<file path="src/rtl/ps2_key_decoder.sv">
// PS/2 keyboard receiver and game-key decoder.
// Raw ps2_clk/ps2_data are synchronized and glitch filtered, then 11-bit frames
// are deframed into scan-code bytes on filtered ps2_clk falling edges. A small
// FSM tracks the F0 (break) and E0 (extended) prefixes and maps the game keys
// W/A/S/D/space to uppercase ASCII on key_code/released.
// Build option: define PS2_ARROW_KEYS_EN to map E0 6B / E0 74 (left/right
// arrows) onto 'A' / 'D'; otherwise extended codes are consumed silently.
`timescale 1ns/1ps

module ps2_key_decoder #(
    parameter int FILTER_LEN     = 4,
    parameter int TIMEOUT_CYCLES = 65_000
) (
    input  logic       clk,
    input  logic       rst,
    input  logic       ps2_clk,
    input  logic       ps2_data,
    output logic [6:0] key_code,
    output logic       released,
    output logic       key_event,
    output logic       frame_err
);

    localparam int FCNT_W = $clog2(FILTER_LEN + 1);
    localparam int TO_W   = $clog2(TIMEOUT_CYCLES + 1);
    localparam logic [FCNT_W-1:0] FCNT_LAST = FCNT_W'(FILTER_LEN - 1);
    localparam logic [TO_W-1:0]   TO_RELOAD = TO_W'(TIMEOUT_CYCLES - 1);

    localparam logic [7:0] SC_BREAK = 8'hF0;
    localparam logic [7:0] SC_EXT   = 8'hE0;

    typedef enum logic [1:0] {
        ST_IDLE,
        ST_BREAK,
        ST_EXT,
        ST_EXT_BREAK
    } state_t;

    // Plain scan code -> {hit, ascii}; hit=0 for keys the game ignores.
    function automatic logic [7:0] map_std(input logic [7:0] sc);
        logic [7:0] r;
        case (sc)
            8'h1C:   r = {1'b1, 7'd65};
            8'h23:   r = {1'b1, 7'd68};
            8'h1D:   r = {1'b1, 7'd87};
            8'h1B:   r = {1'b1, 7'd83};
            8'h29:   r = {1'b1, 7'd32};
            default: r = 8'h00;
        endcase
        return r;
    endfunction

`ifdef PS2_ARROW_KEYS_EN
    // Extended (E0-prefixed) scan code -> {hit, ascii}; arrows alias A/D.
    function automatic logic [7:0] map_ext(input logic [7:0] sc);
        logic [7:0] r;
        case (sc)
            8'h6B:   r = {1'b1, 7'd65};
            8'h74:   r = {1'b1, 7'd68};
            default: r = 8'h00;
        endcase
        return r;
    endfunction
`endif

    // Odd parity over data+parity, start low, stop high.
    function automatic logic frame_ok(input logic [10:0] f);
        return ~f[0] & (^f[9:1]) & f[10];
    endfunction

    logic              clk_s1_p0, clk_s2_p0, dat_s1_p0, dat_s2_p0;
    logic              clk_f_p1, dat_f_p1;
    logic [FCNT_W-1:0] clk_fcnt_p1, dat_fcnt_p1;
    logic              clk_f_d_p2;
    logic              fall_p2;
    logic [3:0]        bit_cnt_p2;
    logic [9:0]        shift_p2;
    logic [TO_W-1:0]   to_cnt_p2;
    logic [10:0]       frame_p2;
    logic [7:0]        byte_p3;
    logic              vld_p3;
    state_t            state, state_nxt;
    logic [6:0]        code_nxt;
    logic              rel_nxt, evt_nxt;
    logic [7:0]        std_hit;
`ifdef PS2_ARROW_KEYS_EN
    logic [7:0]        ext_hit;
`endif

    // Stage p0: two-flop synchronizers for both pad lines (idle level is high).
    always_ff @(posedge clk) begin
        if (rst) begin
            clk_s1_p0 <= 1'b1;
            clk_s2_p0 <= 1'b1;
            dat_s1_p0 <= 1'b1;
            dat_s2_p0 <= 1'b1;
        end else begin
            clk_s1_p0 <= ps2_clk;
            clk_s2_p0 <= clk_s1_p0;
            dat_s1_p0 <= ps2_data;
            dat_s2_p0 <= dat_s1_p0;
        end
    end

    // Stage p1: ps2_clk glitch filter, flips after FILTER_LEN differing samples.
    always_ff @(posedge clk) begin
        if (rst) begin
            clk_f_p1    <= 1'b1;
            clk_fcnt_p1 <= '0;
        end else if (clk_s2_p0 == clk_f_p1) begin
            clk_fcnt_p1 <= '0;
        end else if (clk_fcnt_p1 == FCNT_LAST) begin
            clk_f_p1    <= clk_s2_p0;
            clk_fcnt_p1 <= '0;
        end else begin
            clk_fcnt_p1 <= clk_fcnt_p1 + 1'b1;
        end
    end

    // Stage p1: ps2_data glitch filter, same rule as the clock line.
    always_ff @(posedge clk) begin
        if (rst) begin
            dat_f_p1    <= 1'b1;
            dat_fcnt_p1 <= '0;
        end else if (dat_s2_p0 == dat_f_p1) begin
            dat_fcnt_p1 <= '0;
        end else if (dat_fcnt_p1 == FCNT_LAST) begin
            dat_f_p1    <= dat_s2_p0;
            dat_fcnt_p1 <= '0;
        end else begin
            dat_fcnt_p1 <= dat_fcnt_p1 + 1'b1;
        end
    end

    // Stage p2: delayed filtered clock for falling-edge detection.
    always_ff @(posedge clk) begin
        if (rst) clk_f_d_p2 <= 1'b1;
        else     clk_f_d_p2 <= clk_f_p1;
    end

    assign fall_p2  = clk_f_d_p2 & ~clk_f_p1;
    // The bit arriving now completes the frame when bit_cnt_p2 == 10.
    assign frame_p2 = {dat_f_p1, shift_p2};

    // Stage p2: bit counter, frame check and mid-frame timeout.
    always_ff @(posedge clk) begin
        if (rst) begin
            bit_cnt_p2 <= '0;
            to_cnt_p2  <= TO_RELOAD;
            vld_p3     <= 1'b0;
            frame_err  <= 1'b0;
        end else begin
            vld_p3    <= 1'b0;
            frame_err <= 1'b0;
            if (fall_p2) begin
                to_cnt_p2 <= TO_RELOAD;
                if (bit_cnt_p2 == 4'd10) begin
                    bit_cnt_p2 <= '0;
                    vld_p3     <= frame_ok(frame_p2);
                    frame_err  <= ~frame_ok(frame_p2);
                end else begin
                    bit_cnt_p2 <= bit_cnt_p2 + 4'd1;
                end
            end else if (bit_cnt_p2 != 4'd0) begin
                if (to_cnt_p2 == '0) begin
                    bit_cnt_p2 <= '0;
                    frame_err  <= 1'b1;
                    to_cnt_p2  <= TO_RELOAD;
                end else begin
                    to_cnt_p2 <= to_cnt_p2 - 1'b1;
                end
            end else begin
                to_cnt_p2 <= TO_RELOAD;
            end
        end
    end

    // Stage p2 -> p3: shift in filtered data bits and latch the completed byte.
    always_ff @(posedge clk) begin
        if (fall_p2) begin
            shift_p2 <= frame_p2[10:1];
            if (bit_cnt_p2 == 4'd10) byte_p3 <= frame_p2[8:1];
        end
    end

    assign std_hit = map_std(byte_p3);
`ifdef PS2_ARROW_KEYS_EN
    assign ext_hit = map_ext(byte_p3);
`endif

    // Decoder next-state and output values, advanced only by a valid byte.
    always_comb begin
        state_nxt = state;
        code_nxt  = key_code;
        rel_nxt   = released;
        evt_nxt   = 1'b0;
        case (state)
            ST_IDLE: begin
                if (vld_p3) begin
                    if (byte_p3 == SC_BREAK) begin
                        state_nxt = ST_BREAK;
                    end else if (byte_p3 == SC_EXT) begin
                        state_nxt = ST_EXT;
                    end else if (std_hit[7]) begin
                        code_nxt = std_hit[6:0];
                        rel_nxt  = 1'b0;
                        evt_nxt  = 1'b1;
                    end
                end
            end
            ST_BREAK: begin
                if (frame_err) begin
                    state_nxt = ST_IDLE;
                end else if (vld_p3) begin
                    if (std_hit[7] && std_hit[6:0] == key_code) begin
                        rel_nxt = 1'b1;
                        evt_nxt = 1'b1;
                    end
                    state_nxt = ST_IDLE;
                end
            end
            ST_EXT: begin
                if (frame_err) begin
                    state_nxt = ST_IDLE;
                end else if (vld_p3) begin
                    if (byte_p3 == SC_BREAK) begin
                        state_nxt = ST_EXT_BREAK;
                    end else begin
`ifdef PS2_ARROW_KEYS_EN
                        if (ext_hit[7]) begin
                            code_nxt = ext_hit[6:0];
                            rel_nxt  = 1'b0;
                            evt_nxt  = 1'b1;
                        end
`endif
                        state_nxt = ST_IDLE;
                    end
                end
            end
            ST_EXT_BREAK: begin
                if (frame_err) begin
                    state_nxt = ST_IDLE;
                end else if (vld_p3) begin
`ifdef PS2_ARROW_KEYS_EN
                    if (ext_hit[7] && ext_hit[6:0] == key_code) begin
                        rel_nxt = 1'b1;
                        evt_nxt = 1'b1;
                    end
`endif
                    state_nxt = ST_IDLE;
                end
            end
            default: state_nxt = ST_IDLE;
        endcase
    end

    // Stage p3 -> out: decoder state and registered key outputs.
    always_ff @(posedge clk) begin
        if (rst) begin
            state     <= ST_IDLE;
            key_code  <= 7'd0;
            released  <= 1'b1;
            key_event <= 1'b0;
        end else begin
            state     <= state_nxt;
            key_code  <= code_nxt;
            released  <= rel_nxt;
            key_event <= evt_nxt;
        end
    end

endmodule

</file>
<file path="config.mk">
export PLATFORM = asap7
export DESIGN_NAME = ps2_key_decoder
export DESIGN_NICKNAME = d
export VERILOG_FILES = /design/src/rtl/ps2_key_decoder.sv
export SDC_FILE = /design/constraint.sdc
export NUM_CORES = 1
export LEC_CHECK = 0
export BUFFER_PORTS_ARGS = -buffer_cell BUFx2_ASAP7_75t_R
export CAP_MARGIN = 20
export CORE_AREA = 0.8 0.8 12.6 12.8
export CORNER = WC
export CTS_CLUSTER_SIZE = 8
export DETAILED_ROUTE_END_ITERATION = 8
export DIE_AREA = 0 0 13.4 13.6
export GPL_ROUTABILITY_DRIVEN = 0
export GPL_TIMING_DRIVEN = 0
export SYNTH_ARGS = -nofsm -noshare
export SYNTH_HDL_FRONTEND = slang
export SYNTH_SLANG_ARGS = --single-unit
</file>
<file path="constraint.sdc">
# times in ps, capacitances in fF
create_clock -name clk -period 600 [get_ports clk]
set_input_delay 120 -clock clk [delete_from_list [all_inputs] [get_ports clk]]
set_output_delay 120 -clock clk [all_outputs]
set_load 1 [all_outputs]
</file>
## Word-level counts from Yosys, hierarchy flattened

Index checks and enable logic that the tools add are counted.

| operators by class | value |
|---|---|
| add/subtract/negate cells | 4 |
| $mul | 0 |
| div/mod/pow operators | 0 |
| order comparisons | 0 |
| eq/ne operators | 26 |
| shift operators | 0 |
| muxes and demuxes | 34 |
| bitwise operators | 13 |
| reductions and logical operators | 20 |

Operators with widths:

| kind | count |
|---|---|
| $pmux W8 S5 | 1 |
| $eq A8 B5 Y1 const B | 3 |
| $mux W1 | 18 |
| $eq A8 B6 Y1 const B | 2 |
| $eq A8 B8 Y1 const B | 2 |
| $logic_not A16 Y1 | 1 |
| $mux W2 | 8 |
| $mux W4 | 4 |
| $sub A16 B1 Y16 const B | 1 |
| $ne A2 B2 Y1 const B | 7 |
| $not A1 Y1 | 10 |
| $reduce_or A3 Y1 | 3 |
| $reduce_xor A9 Y1 | 1 |
| $reduce_and A2 Y1 | 4 |
| $reduce_and A8 Y1 | 1 |
| $eq A7 B7 Y1 | 1 |
| $add A3 B1 Y3 const B | 2 |
| $eq A3 B2 Y1 const B | 2 |
| $ne A3 B3 Y1 const B | 2 |
| $pmux W2 S3 | 1 |
| $reduce_bool A2 Y1 | 3 |
| $reduce_and A5 Y1 | 1 |
| $add A4 B1 Y4 const B | 1 |
| $eq A2 B2 Y1 const B | 2 |
| other kinds (12) | 16 |

| storage, ports and cells | value |
|---|---|
| register bits after elaboration | 64 |
| latch bits | 0 |
| memory bits (writable) | 0 |
| memory bits (read-only) | 0 |
| input port bits | 4 |
| output and inout port bits | 10 |
| word-level logic and storage cells | 116 |
| memories | 0 |

## Longest topological paths before layout

Gate-level depths: netlist of run 1.

| logic depth | value |
|---|---|
| depth after elaboration | 8 |
| mapped depth | 8 |
| depth with buffers taken out | 7 |

## Worst setup path before layout of run 1

Ideal clock, no wire load.

| path | value |
|---|---|
| path type | flip-flop to flip-flop |
| from | reg to_cnt_p2[2] |
| to | reg to_cnt_p2[15] |
| setup time | 9.1 ps |
| arrival | 476.7 ps |
| required time | 590.9 ps |
| setup slack | 114.2 ps |
| cell stages (with the launch flop) | 8 |
| cell sequence | DFFHQNx1 AND4x2 AND5x2 AND3x1 AND5x1 AND2x2 XNOR2x2 OR2x2 |

| between the ends | value |
|---|---|
| longest elaborated chain between the ends | 2 |
| elaborated cells between the ends (all ways) | 3 |
| classes of those cells | add/sub (1); reduce/logical (2) |

RTL lines:

| item | line | text |
|---|---|---|
| start, declared | 78 | `logic [TO_W-1:0] to_cnt_p2;` |
| start signal, assigned | 170 | `to_cnt_p2 <= to_cnt_p2 - 1'b1;` |
| branches (longest 2 deep; another with $sub A16 B1 Y16) | - |  |

Several ways; the timed one is not identified.
A chain may end at the register's enable or synchronous reset.

## Worst setup path in the final report of run 1

| path | value |
|---|---|
| from | reg to_cnt_p2[0] |
| to | reg to_cnt_p2[15] |

The elaborated chain is that of the path after synthesis.

==> results of run 1 <==
## where the power goes
part | total (mW) | switching [mW] | internal (mW)
combinational | 0.00459 | 0.00172 | 0.00245
sequential | 0.0973 | 0.000574 | 0.0965
clock | 0.0812 | 0.0340 | 0.0471
total | 0.183 | 0.0363 | 0.146
## logic make-up (layout without fill, tap and decap cells)
group                     count (synthesis)  in the layout  synth area share, %
buffers and inverters                    46             73                 5.99
other                                     1              1                0.102
and+or+nand+nor                         116            116                 26.0
xor gates and xnor gates                 29             29                 10.8
DFF                                      62             62                 42.0
AOI/OAI and AO/OA                        59             59                 15.2
## stage by stage
stage	total power [mW]	instances	hold slack (ps)
6_report	0.183	428	62.0
5_1_grt	0.188	428	52.7
3_3_place_gp	0.106	413	69.3
3_5_place_dp	0.106	413	68.3
4_1_cts	0.184	428	59.0
2_1_floorplan	0.105	313	67.4
## sequential cells by signal, summed over array words and instances, names as in the netlist, 2 cells and up
name / flops
byte_p3: 8
state: 2
to_cnt_p2: 16
clk_fcnt_p1: 3
key_code: 5
shift_p2: 10
bit_cnt_p2: 4
dat_fcnt_p1: 3
## how the worst min path moves through the flow
| stage | startpoint | cells after the start | end |
|---|---|---|---|
| final | ps2_data | 2 | dat_s1_p0$_SDFF_PP1_ |
| after global routing | ps2_data | 2 | dat_s1_p0$_SDFF_PP1_ |
| after CTS | ps2_data | 2 | dat_s1_p0$_SDFF_PP1_ |
| after detailed placement | dat_s1_p0$_SDFF_PP1_ | 1 | dat_s2_p0$_SDFF_PP1_ |
| after global placement | dat_s1_p0$_SDFF_PP1_ | 1 | dat_s2_p0$_SDFF_PP1_ |
| after floorplan | clk_s1_p0$_SDFF_PP1_ | 1 | clk_s2_p0$_SDFF_PP1_ |
## synth_stat cells (2+ instances only)
cell type	instances	area, um^2
INVx1	29	1.27
AND5x1	3	0.350
OR4x1	3	0.306
NOR2x1	8	0.700
OR2x2	11	0.962
NAND2x1	15	1.31
NAND3x1	2	0.321
OA21x2	17	1.74
AOI21x1	21	2.45
AND5x2	3	0.875
OR3x1	17	1.49
BUFx2	16	1.17
XOR2x2	7	1.12
AO21x1	8	0.700
AND3x1	32	2.80
XNOR2x2	22	3.53
AND2x2	16	1.40
AND4x1	4	0.408
DFFHQNx1	62	18.1
OA211x2	8	0.933
## routing by layer
| layer | part of all wire (%) | track usage, % | wire length (um) |
|---|---|---|---|
| M7 | 0 | 0 | 0 |
| M6 | 0 | 0 | 0 |
| M5 | 1.6 | 1.47 | 10 |
| M4 | 5.9 | 2.58 | 36 |
| M3 | 50 | 9.41 | 303 |
| M2 | 43 | 9.26 | 261 |
## cell type report
cell class                 count  share of cell area, %
tap                           88                   5.29
inverter                      29                   2.61
clock buffer                  14                   3.94
sequential                    62                   37.3
timing repair buffer          12                   1.80
multi-input combinational    204                   46.1
clock inverter                 1                  0.150
tie                            1                 0.0902
buffer                        17                   2.71
## worst max-delay path, cell delays in order, from the launching register on
cell	delay, ps
DFFHQNx1	99
AND4x2	75
AND5x2	74
AND3x1	60
AND5x1	77
AND2x2	39
XNOR2x2	52
OR2x2	34
==> summary.md, run 1 <==
| Metric | Value |
|---|---|
| FILL cells | `678` |
| DRT iter0 DRCs | `31` |
| Drt pass-1 iters | `2` |
| Commonest non-fill, non-tap cell in the layout | `DFFHQNx1` |
| Layout cell share with drive strength beyond 1 | `between 30% and 40%` |
| Relative slew slack | `56.6%` |
| Count of pins over their slew limit | `0` |
| Syn_nets | `~320` |
| Largest net degree at the start of global routing | `11` |
| GRT Residual Overflow | `0` |
| Inserted Clock Buffers | `9` |
| IO Pins | `14` |
| Mapped Area | `~43 um^2` |
| Sequential element share of the synthesized area | `42.0%` |
| Vias in the first global route | `2509` |
| Hold/Removal Path Class | `input pin to register` |
| Dpl ws | `94.1 ps` |
| Num rows | `44` |
| RR Endpoint | `to_cnt_p2[15]$_SDFF_PP1_` |
| Drt total wl | `just over 600 um` |
| Skew final | `7.07 ps` |
| Core ar. | `140 um^2` |
| Via count | `between 2000 and 3000` |
| Crit path capture type | `register` |
| Chip width | `13.4 um` |
| Root Buffer | `BUFx4` |
| Die Area | `182 um^2` |
| Fin util | `34.7%` |
| Synth async-reset ratio | `0%` |
| Setup crit end | `to_cnt_p2[15]$_SDFF_PP1_` |
| Antenna fix cells | `0` |
| Mapped Cells | `313` |
| Multi-input gate area | `22.4 um^2` |
| Port Buffers | `12` |
| First-pass GRT wire length | `1080 um` |
| Period utilization | `84.8%` |
| DPL Wire Length | `454 um` |
| RSZ-0062 raised after global routing | `no` |
| Avg WL per Cell | `between 1 and 1.5 um` |
| Reg-to-Reg Start | `to_cnt_p2[0]$_SDFF_PP1_` |
| Post-synth cell types | `29` |
| WP data required | `693 ps` |
| Tot GR Track Use | `under 10%` |
| Die Span Y | `approximately 14 um` |
| Endpoints failing hold | `0` |
| Reg2Reg Depth | `7` |
| WS Path Type | `register to register` |
| Mean Syn Cell Area | `0.138 um^2` |
| Worst Path Arrival | `601 ps` |
| CP max FO | `5` |
| Worst Setup SP | `to_cnt_p2[0]$_SDFF_PP1_` |
| Most frequent cells in the layout | `DFFHQNx1, AND3x1, INVx1` |
| Cts repair resizes | `0` |
| CTS sink cnt | `62` |
| Pwr per Cell Area | `3770 nW/um^2` |
| Net count, final | `340` |
| Design area | `48.5 um^2` |
| Setup Buffers After CTS | `0` |
| Setup_tns | `0 ps` |
| Slew @ Worst Pin | `about 140 ps` |
| Worst vdd ir | `approximately 1.3 mV` |
| Clock Tree Buf Depth | `2` |
| Remaining DRCs | `0` |
| Post-placement cell area | `between 40 and 50 um^2` |
| CTS H-Tree Depth | `3` |
| Post-CTS Hold Fix Bufs | `0` |
| Synth Register Bits | `62` |
| Clock slew at reported path FFs | `about 33 ps` |
| CTS tree | `done` |
| Main synth FF type | `DFFHQNx1` |
| Synthesis-to-finish area growth | `12.6%` |
| Vias per cell | `5.94` |
| Final number of setup-violating endpoints | `0` |
| Worst reg2reg setup slack | `91 ps` |
| Antenna Nets Post-Route | `0` |
| Flip-flop and latch area | `roughly 18 um^2` |
| Max Cap Viol | `0` |
| Clock Latency Late Sink | `between 90 and 100 ps` |
| Crit start category | `register` |
| Status | `complete, no violations` |
| Achievable Freq | `1.97 GHz` |
| Fin crit period | `509 ps` |
| Final worst slack | `91.5 ps` |
| YS warnings | `1` |
| Leakage | `647 nW` |
| Initial Util | `between 30 and 40%` |
Power figures use the tool's default switching activity.
==> run 2, diff against run 1 <==
--- a/config.mk
+++ b/config.mk
@@ -5,6 +5,7 @@
 export SDC_FILE = /design/constraint.sdc
 export NUM_CORES = 1
 export LEC_CHECK = 0
+export ABC_AREA = 1
 export BUFFER_PORTS_ARGS = -buffer_cell BUFx2_ASAP7_75t_R
 export CAP_MARGIN = 20
 export CORE_AREA = 0.8 0.8 12.6 12.8
==> constraint.sdc (replaced) <==
# times in ps, capacitances in fF
create_clock -name clk -period 482 [get_ports clk]
set_input_delay 96.4 -clock clk [delete_from_list [all_inputs] [get_ports clk]]
set_output_delay 96.4 -clock clk [all_outputs]
set_load 1 [all_outputs]
==> run 2 against run 1 <==
Net effect:
- die area is the same
- non-clock buffer count is 2 higher
- final cell count is 9.3% higher
- highest routed layer unchanged
- via count down 0.75%
- power increased by 59%
- largest cell class unchanged
- cell area increased by 5.0%
- register-to-register slack got worse by 66 ps
==> summary.md, run 2 <==
| Metric | Value |
|---|---|
| Critical path's largest stage delay | `96 ps (-4 ps)` |
| Core ar. | `140 um^2 (unchanged)` |
| Relative slew slack | `65.0% (+8.3 points)` |
| Mapped Cells | `340 (+8.6%)` |
| WP data required | `553 ps (-139 ps)` |
| Via count | `2522 (-0.75%)` |
| Inserted Clock Buffers | `9 (unchanged)` |
| Sequential power share | `44.4% (-8.8 points)` |
| Remaining DRCs | `0 (unchanged)` |
| Port Buffers | `12 (unchanged)` |
| Synth async-reset ratio | `0% (unchanged)` |
| First-pass GRT wire length | `1020 um (-4.9%)` |
| Crit-path cells | `INVx1 > NAND2x1 > NOR2x1 > INVx1 > AOI21x1 > NOR2x1 > NAND2x1 > AND2x2 > INVx1 > OA21x2 > OA21x2` |
| Final number of setup-violating endpoints | `0 (unchanged)` |
| Top Registers | `to_cnt_p2: 16 flops, shift_p2: 10 flops, byte_p3: 8 flops` |
| Comb power frac | `9.4% (+6.9 points)` |
| Pint | `233 uW (+59%)` |
| Multi-input gate area | `22.5 um^2 (+0.59%)` |
| RSZ-0062 raised after global routing | `no` |
| Avg WL per Cell | `1.23 um (-14%)` |
| CTS tree | `done` |
| Buffer and inverter count on the worst path | `3 (+3)` |
| Commonest cells in the netlist | `DFFHQNx1, INVx1, NOR2x1, AO21x1, NAND2x1` |
| Synthesis-to-finish area growth | `16.4%` |
| WS Path Type | `register to register` |
| Worst vdd ir | `2.18 mV (+64%)` |
| Endpoints failing hold | `0 (unchanged)` |
| Most frequent cell after synthesis | `DFFHQNx1` |
| RR Endpoint | `key_code[0]$_SDFFE_PP0P_` |
| Slew @ Worst Pin | `112 ps (-26.7 ps)` |
| Sequential element share of the synthesized area | `41.3% (-0.63 points)` |
| Register name with the most flops | `to_cnt_p2` |
| Most frequent cells in the layout | `DFFHQNx1, INVx1, NOR2x1` |
| Clock Latency Late Sink | `91 ps (about the same)` |
| Hold path startpoint | `ps2_clk` |
| Dpl ws | `-20.6 ps (-115 ps)` |
| Vias per cell | `5.39 (-9.2%)` |
| Cell family with most CP delay | `simple AND/OR/NAND/NOR gates` |
| Worst Path Arrival | `528 ps (-73 ps)` |
| Skew final | `5.42 ps (-1.65 ps)` |
| Tot GR Track Use | `4.44% (-0.22 points)` |
| Max Cap Viol | `0 (unchanged)` |
| Post-synth cell types | `27 (-6.9%)` |
| GRT Residual Overflow | `0 (unchanged)` |
| Hold Path Depth | `2 (unchanged)` |
| Sw frac | `20.1% (+0.26 points)` |
| CTS H-Tree Depth | `3 (unchanged)` |
| Die Area | `182 um^2 (unchanged)` |
| Num rows | `44 (unchanged)` |
| Crit start category | `register` |
| Layout cell share with drive strength beyond 1 | `27.9% (-11 points)` |
| Flip-flop and latch area | `18.1 um^2 (unchanged)` |
| Drt total wl | `577 um (-5.6%)` |
| Net count, final | `379 (+11%)` |
| Clock Tree Buf Depth | `2 (unchanged)` |
| Syn_nets | `344 (+8.5%)` |
| Antenna fix cells | `0 (unchanged)` |
| Crit-path slowest cell | `DFFHQNx1` |
| CTS sink cnt | `62 (unchanged)` |
| Drt pass-1 iters | `2 (unchanged)` |
| Yosys top cell area share | `41.3% (-0.63 points)` |
| IO Pins | `14 (unchanged)` |
| Fin crit period | `457 ps (-51.9 ps)` |
| DRT iter0 DRCs | `7 (-77%)` |
| End point of the worst hold path | `clk_s1_p0$_SDFF_PP1_` |
| Leakage | `640 nW (-1.1%)` |
| Vias in the first global route | `2452 (-2.3%)` |
| Synth Register Bits | `62 (unchanged)` |
| Synth area leader | `DFFHQNx1` |
| Reg-to-Reg Start | `byte_p3[0]$_DFFE_PP_` |
| Final worst slack | `25.4 ps (-66.1 ps)` |
| FILL cells | `648 (-4.4%)` |
| Clk pwr share | `46.1% (+1.8 points)` |
| Count of pins over their slew limit | `0 (unchanged)` |
| Reg2Reg Depth | `11 (+4)` |
| YS warnings | `1 (unchanged)` |
| Achievable Freq | `2.19 GHz (+11%)` |
| Initial Util | `31.3% (+0.47 points)` |
| Largest net degree at the start of global routing | `12 (+1)` |
| Commonest non-fill, non-tap cell in the layout | `DFFHQNx1` |
| Antenna Nets Post-Route | `0 (unchanged)` |
| Cell mode on critical path | `INVx1` |
| Pwr per Cell Area | `5730 nW/um^2 (+52%)` |
| Crit path capture type | `register` |
| CP max FO | `4 (-1)` |
| Psw | `58.6 uW (+62%)` |
| Clock slew at reported path FFs | `31 ps (-2 ps)` |
| Worst reg2reg setup slack | `25 ps (-66 ps)` |
| Hold WS | `39.2 ps (-22.8 ps)` |
| Period utilization | `94.7% (+10 points)` |
| Hold/Removal Path Class | `input pin to register` |
| DPL Wire Length | `452 um (-0.42%)` |
| Max FFs per register | `16 (unchanged)` |
| Mean Syn Cell Area | `0.129 um^2 (-6.5%)` |
| Main synth FF type | `DFFHQNx1` |
| Chip width | `13.4 um (unchanged)` |
| Mapped Area | `43.7 um^2 (+1.5%)` |
| Status | `complete, no violations` |
| Dominant cells by area after synthesis | `DFFHQNx1, NOR2x1, AO21x1` |
| Die Span Y | `13.6 um (unchanged)` |
| Root Buffer | `BUFx4` |
-- run 2: layout make-up --
cell class | instances | share of cell area, %
flip-flops and latches | 62 | 35.5
multi-input cells | 213 | 44.2
tie cells | 1 | 0.0859
clock inverters | 1 | 0.143
repair buffers | 24 | 3.58
plain buffers | 7 | 1.00
inverters | 57 | 5.12
well taps | 88 | 5.04
clock buffers | 15 | 5.32
-- run 2: cell families after synthesis --
group	after synthesis	share of synthesized area (%)
and+or+nand+nor	112	25.4
AOI/OAI and AO/OA	85	20.1
buffers and inverters	64	7.13
DFF	62	41.3
xor gates and xnor gates	16	5.87
other	1	0.100
-- run 2: repair_timing --
action                     CTS  global route
resized for setup            0             1
setup buffers                4             8
cloned                       0             0
pin swaps                    1             1
setup endpoints to repair    2            14
hold buffers                 0             0
-- run 2: worst reg2reg max path, stage by stage (launching register included) --
cell      delay, ps
DFFHQNx1         96
INVx1            28
NAND2x1          34
NOR2x1           25
INVx1            18
AOI21x1          27
NOR2x1           39
NAND2x1          34
AND2x2           44
INVx1            25
OA21x2           38
OA21x2           31
-- run 2: per-stage QoR --
step                      cell area, um^2  power (mW)  utilization (%)  setup TNS [ps]  std cells
after global routing                 50.9       0.300             36.4               0        468
after CTS                            50.3       0.294             36.0               0        460
after detailed placement             47.2       0.162             33.7           -41.2        440
final                                50.9       0.292             36.4               0        468
after global placement               47.2       0.162             33.7           -36.0        440
after floorplan                      43.7       0.159                -               0        340
-- run 2: metal layers --
| metal | up-vias | global-route usage, % | routed length (um) |
|---|---|---|---|
| M1 | 1145 | - | - |
| M2 | 1323 | 9.54 | 254 |
| M3 | 43 | 8.32 | 280 |
| M4 | 11 | 2.49 | 32 |
| M5 | 0 | 1.40 | 10 |
| M6 | 0 | 0 | 0 |
| M7 | - | 0 | 0 |
-- run 2: power groups by stage --
stage	clock network, mW	registers (mW)	logic (mW)
final	0.135	0.130	0.0275
after global routing	0.141	0.130	0.0292
after CTS	0.137	0.130	0.0276
after detailed placement	0	0.134	0.0274
after global placement	0	0.134	0.0273
after floorplan	0	0.134	0.0254
-- run 2: how the worst max path moves through the flow --
stage / startpoint / to / slack, ps / depth (start not counted)
floorplan: to_cnt_p2[0]$_SDFF_PP1_ / to_cnt_p2[3]$_SDFF_PP0_ / 14 / 10
global placement: to_cnt_p2[0]$_SDFF_PP1_ / to_cnt_p2[3]$_SDFF_PP0_ / -18 / 10
detailed placement: to_cnt_p2[0]$_SDFF_PP1_ / to_cnt_p2[3]$_SDFF_PP0_ / -21 / 10
CTS: byte_p3[3]$_DFFE_PP_ / key_code[6]$_SDFFE_PP0P_ / 6 / 10
global route: byte_p3[1]$_DFFE_PP_ / key_code[0]$_SDFFE_PP0P_ / 2 / 11
finish: byte_p3[0]$_DFFE_PP_ / key_code[0]$_SDFFE_PP0P_ / 25 / 11
==> run 3, diff against run 2 <==
--- a/config.mk
+++ b/config.mk
@@ -15,6 +15,7 @@
 export DIE_AREA = 0 0 13.4 13.6
 export GPL_ROUTABILITY_DRIVEN = 0
 export GPL_TIMING_DRIVEN = 0
+export PLACE_DENSITY = 0.6
 export SYNTH_ARGS = -nofsm -noshare
 export SYNTH_HDL_FRONTEND = slang
 export SYNTH_SLANG_ARGS = --single-unit
==> constraint.sdc (replaced) <==
# times in ps, capacitances in fF
create_clock -name clk -period 537 [get_ports clk]
set_input_delay 107.4 -clock clk [delete_from_list [all_inputs] [get_ports clk]]
set_output_delay 107.4 -clock clk [all_outputs]
set_load 1 [all_outputs]
==> run 3 against run 2 <==
Net effect:
- critical endpoint is now to_cnt_p2[3]$_SDFF_PP0_
- sequential power down 10%
- cell area shrank 1.9%
- critical path type unchanged
- combinational power decreased by 11%
- clock skew about the same
- die area is the same
==> summary.md, run 3 (same netlist as run 2, synthesis figures left out) <==
| Metric | Value |
|---|---|
| Crit-path cells | `NAND2x2 > NOR3x2 > NAND3x2 > NOR3x2 > NAND3x2 > INVx3 > NAND2x2 > OAI21x1 > INVx4 > OA21x2` |
| Status | `complete, no violations` |
| Via count | `2498 (-0.95%)` |
| Vias in the first global route | `2427 (-1.0%)` |
| Worst vdd ir | `1.96 mV (-10%)` |
| Leakage | `613 nW (-4.3%)` |
| Crit path capture type | `register` |
| Crit-path slowest cell | `DFFHQNx1` |
| RSZ-0062 raised after global routing | `no` |
| Hold WS | `50.2 ps (+11.0 ps)` |
| Final number of setup-violating endpoints | `0 (unchanged)` |
| Num rows | `44 (unchanged)` |
| Max Cap Viol | `0 (unchanged)` |
| Cts repair resizes | `0 (unchanged)` |
| Tot GR Track Use | `4.40% (-0.035 points)` |
| Period utilization | `93.3% (-1.4 points)` |
| Final worst slack | `35.9 ps (+10.4 ps)` |
| Clock slew at reported path FFs | `33 ps (+2 ps)` |
| Avg WL per Cell | `1.25 um (+1.4%)` |
| Net count, final | `367 (-3.2%)` |
| IO Pins | `14 (unchanged)` |
| Count of pins over their slew limit | `0 (unchanged)` |
| Antenna fix cells | `0 (unchanged)` |
| WP data required | `610 ps (+56 ps)` |
| Top Registers | `to_cnt_p2: 16 flops, shift_p2: 10 flops, byte_p3: 8 flops` |
| DPL Wire Length | `452 um (unchanged)` |
| First-pass GRT wire length | `1020 um (-0.88%)` |
| Critical path's largest stage delay | `103 ps (+8 ps)` |
| Post-CTS Hold Fix Bufs | `0 (unchanged)` |
| Pwr per Cell Area | `5240 nW/um^2 (-8.6%)` |
| Largest net degree at the start of global routing | `12 (unchanged)` |
| Skew final | `5.46 ps (+0.0370 ps)` |
| Worst Path Arrival | `574 ps (+46 ps)` |
| Chip width | `13.4 um (unchanged)` |
| GRT Residual Overflow | `0 (unchanged)` |
| Max FFs per register | `16 (unchanged)` |
| Initial Util | `31.3% (unchanged)` |
| Root Buffer | `BUFx4` |
| Commonest non-fill, non-tap cell in the layout | `DFFHQNx1` |
| Hold/Removal Path Class | `input pin to register` |
| WS Path Type | `register to register` |
| Fin crit period | `501 ps (+44.6 ps)` |
| Layout cell share with drive strength beyond 1 | `25.3% (-2.6 points)` |
| CTS tree | `done` |
| Core ar. | `140 um^2 (unchanged)` |
| Slew @ Worst Pin | `116 ps (+4.09 ps)` |
| Vias per cell | `5.48 (+1.7%)` |
| Crit start category | `register` |
| Endpoints failing hold | `0 (unchanged)` |
| Synthesis-to-finish area growth | `14.2%` |
| Port Buffers | `12 (unchanged)` |
| FILL cells | `646 (-0.31%)` |
| Clock Latency Late Sink | `91 ps (about the same)` |
| Register name with the most flops | `to_cnt_p2` |
| Clock Tree Buf Depth | `2 (unchanged)` |
| Drt total wl | `570 um (-1.2%)` |
| CP max FO | `7 (+3)` |
| Remaining DRCs | `0 (unchanged)` |
| Buffer and inverter count on the worst path | `2 (-1)` |
| Total power | `262 uW (-10%)` |
| Most frequent cells in the layout | `DFFHQNx1, INVx1, NOR2x1` |
| Dpl ws | `34.4 ps (+55.0 ps)` |
| Inserted Clock Buffers | `9 (unchanged)` |
| Drt pass-1 iters | `2 (unchanged)` |
| Achievable Freq | `2.00 GHz (-8.9%)` |
| Cell family with most CP delay | `simple AND/OR/NAND/NOR gates` |
| Setup Buffers After CTS | `0 (-4)` |
| CTS H-Tree Depth | `3 (unchanged)` |
| Antenna Nets Post-Route | `0 (unchanged)` |
| Die Area | `182 um^2 (unchanged)` |
| CTS sink cnt | `62 (unchanged)` |
| DRT iter0 DRCs | `11 (+4)` |
| Setup_tns | `0 ps (unchanged)` |
| Die Span Y | `13.6 um (unchanged)` |
| Relative slew slack | `63.7% (-1.3 points)` |
run 3: changes by cell type in the layout (fill, tap and decap cells not counted):
cell	delta
BUFx2	-11
AND3x1	+1
AND3x2	-1
BUFx6f	-1
run 3: stage by stage:
stage | instances | util [%] | instance area [um^2]
CTS | 456 | 35.7 | 50.0
global placement | 440 | 33.7 | 47.2
finish | 456 | 35.7 | 50.0
floorplan | 340 | - | 43.7
global route | 456 | 35.7 | 50.0
detailed placement | 440 | 33.7 | 47.2
run 3: metal layers:
metal	global-route usage, %	vias up	routed length (um)
M7	0	-	0
M5	1.40	0	10
M2	9.46	1314	250
M3	8.24	52	275
M4	2.49	11	34
M6	0	0	0
M1	-	1121	-
run 3: final cells by class:
type	count	area (um^2)	share of cell area, %
Multi-Input combinational cell	213	22.5	45.0
Sequential cell	62	18.1	36.2
Clock buffer	15	2.71	5.43
Inverter	57	2.61	5.22
Tap cell	88	2.57	5.14
Timing Repair Buffer	12	0.875	1.75
Buffer	7	0.510	1.02
Clock inverter	1	0.0729	0.146
Tie cell	1	0.0437	0.0875
run 3: report_power, final:
group | total [mW] | internal (mW) | switching (mW)
Combinational | 0.0245 | 0.0153 | 0.00876
Sequential | 0.117 | 0.112 | 0.00439
Clock | 0.121 | 0.0814 | 0.0395
run 3: path summary, 6_finish.rpt:
check	start	endpoint	slack, ps	cells past startpoint
setup / recovery	to_cnt_p2[0]$_SDFF_PP1_	to_cnt_p2[3]$_SDFF_PP0_	36	10
setup reg to reg	to_cnt_p2[0]$_SDFF_PP1_	to_cnt_p2[3]$_SDFF_PP0_	36	10
hold reg to reg	dat_s1_p0$_SDFF_PP1_	dat_s2_p0$_SDFF_PP1_	63	1
hold / removal	ps2_clk	clk_s1_p0$_SDFF_PP1_	50	2
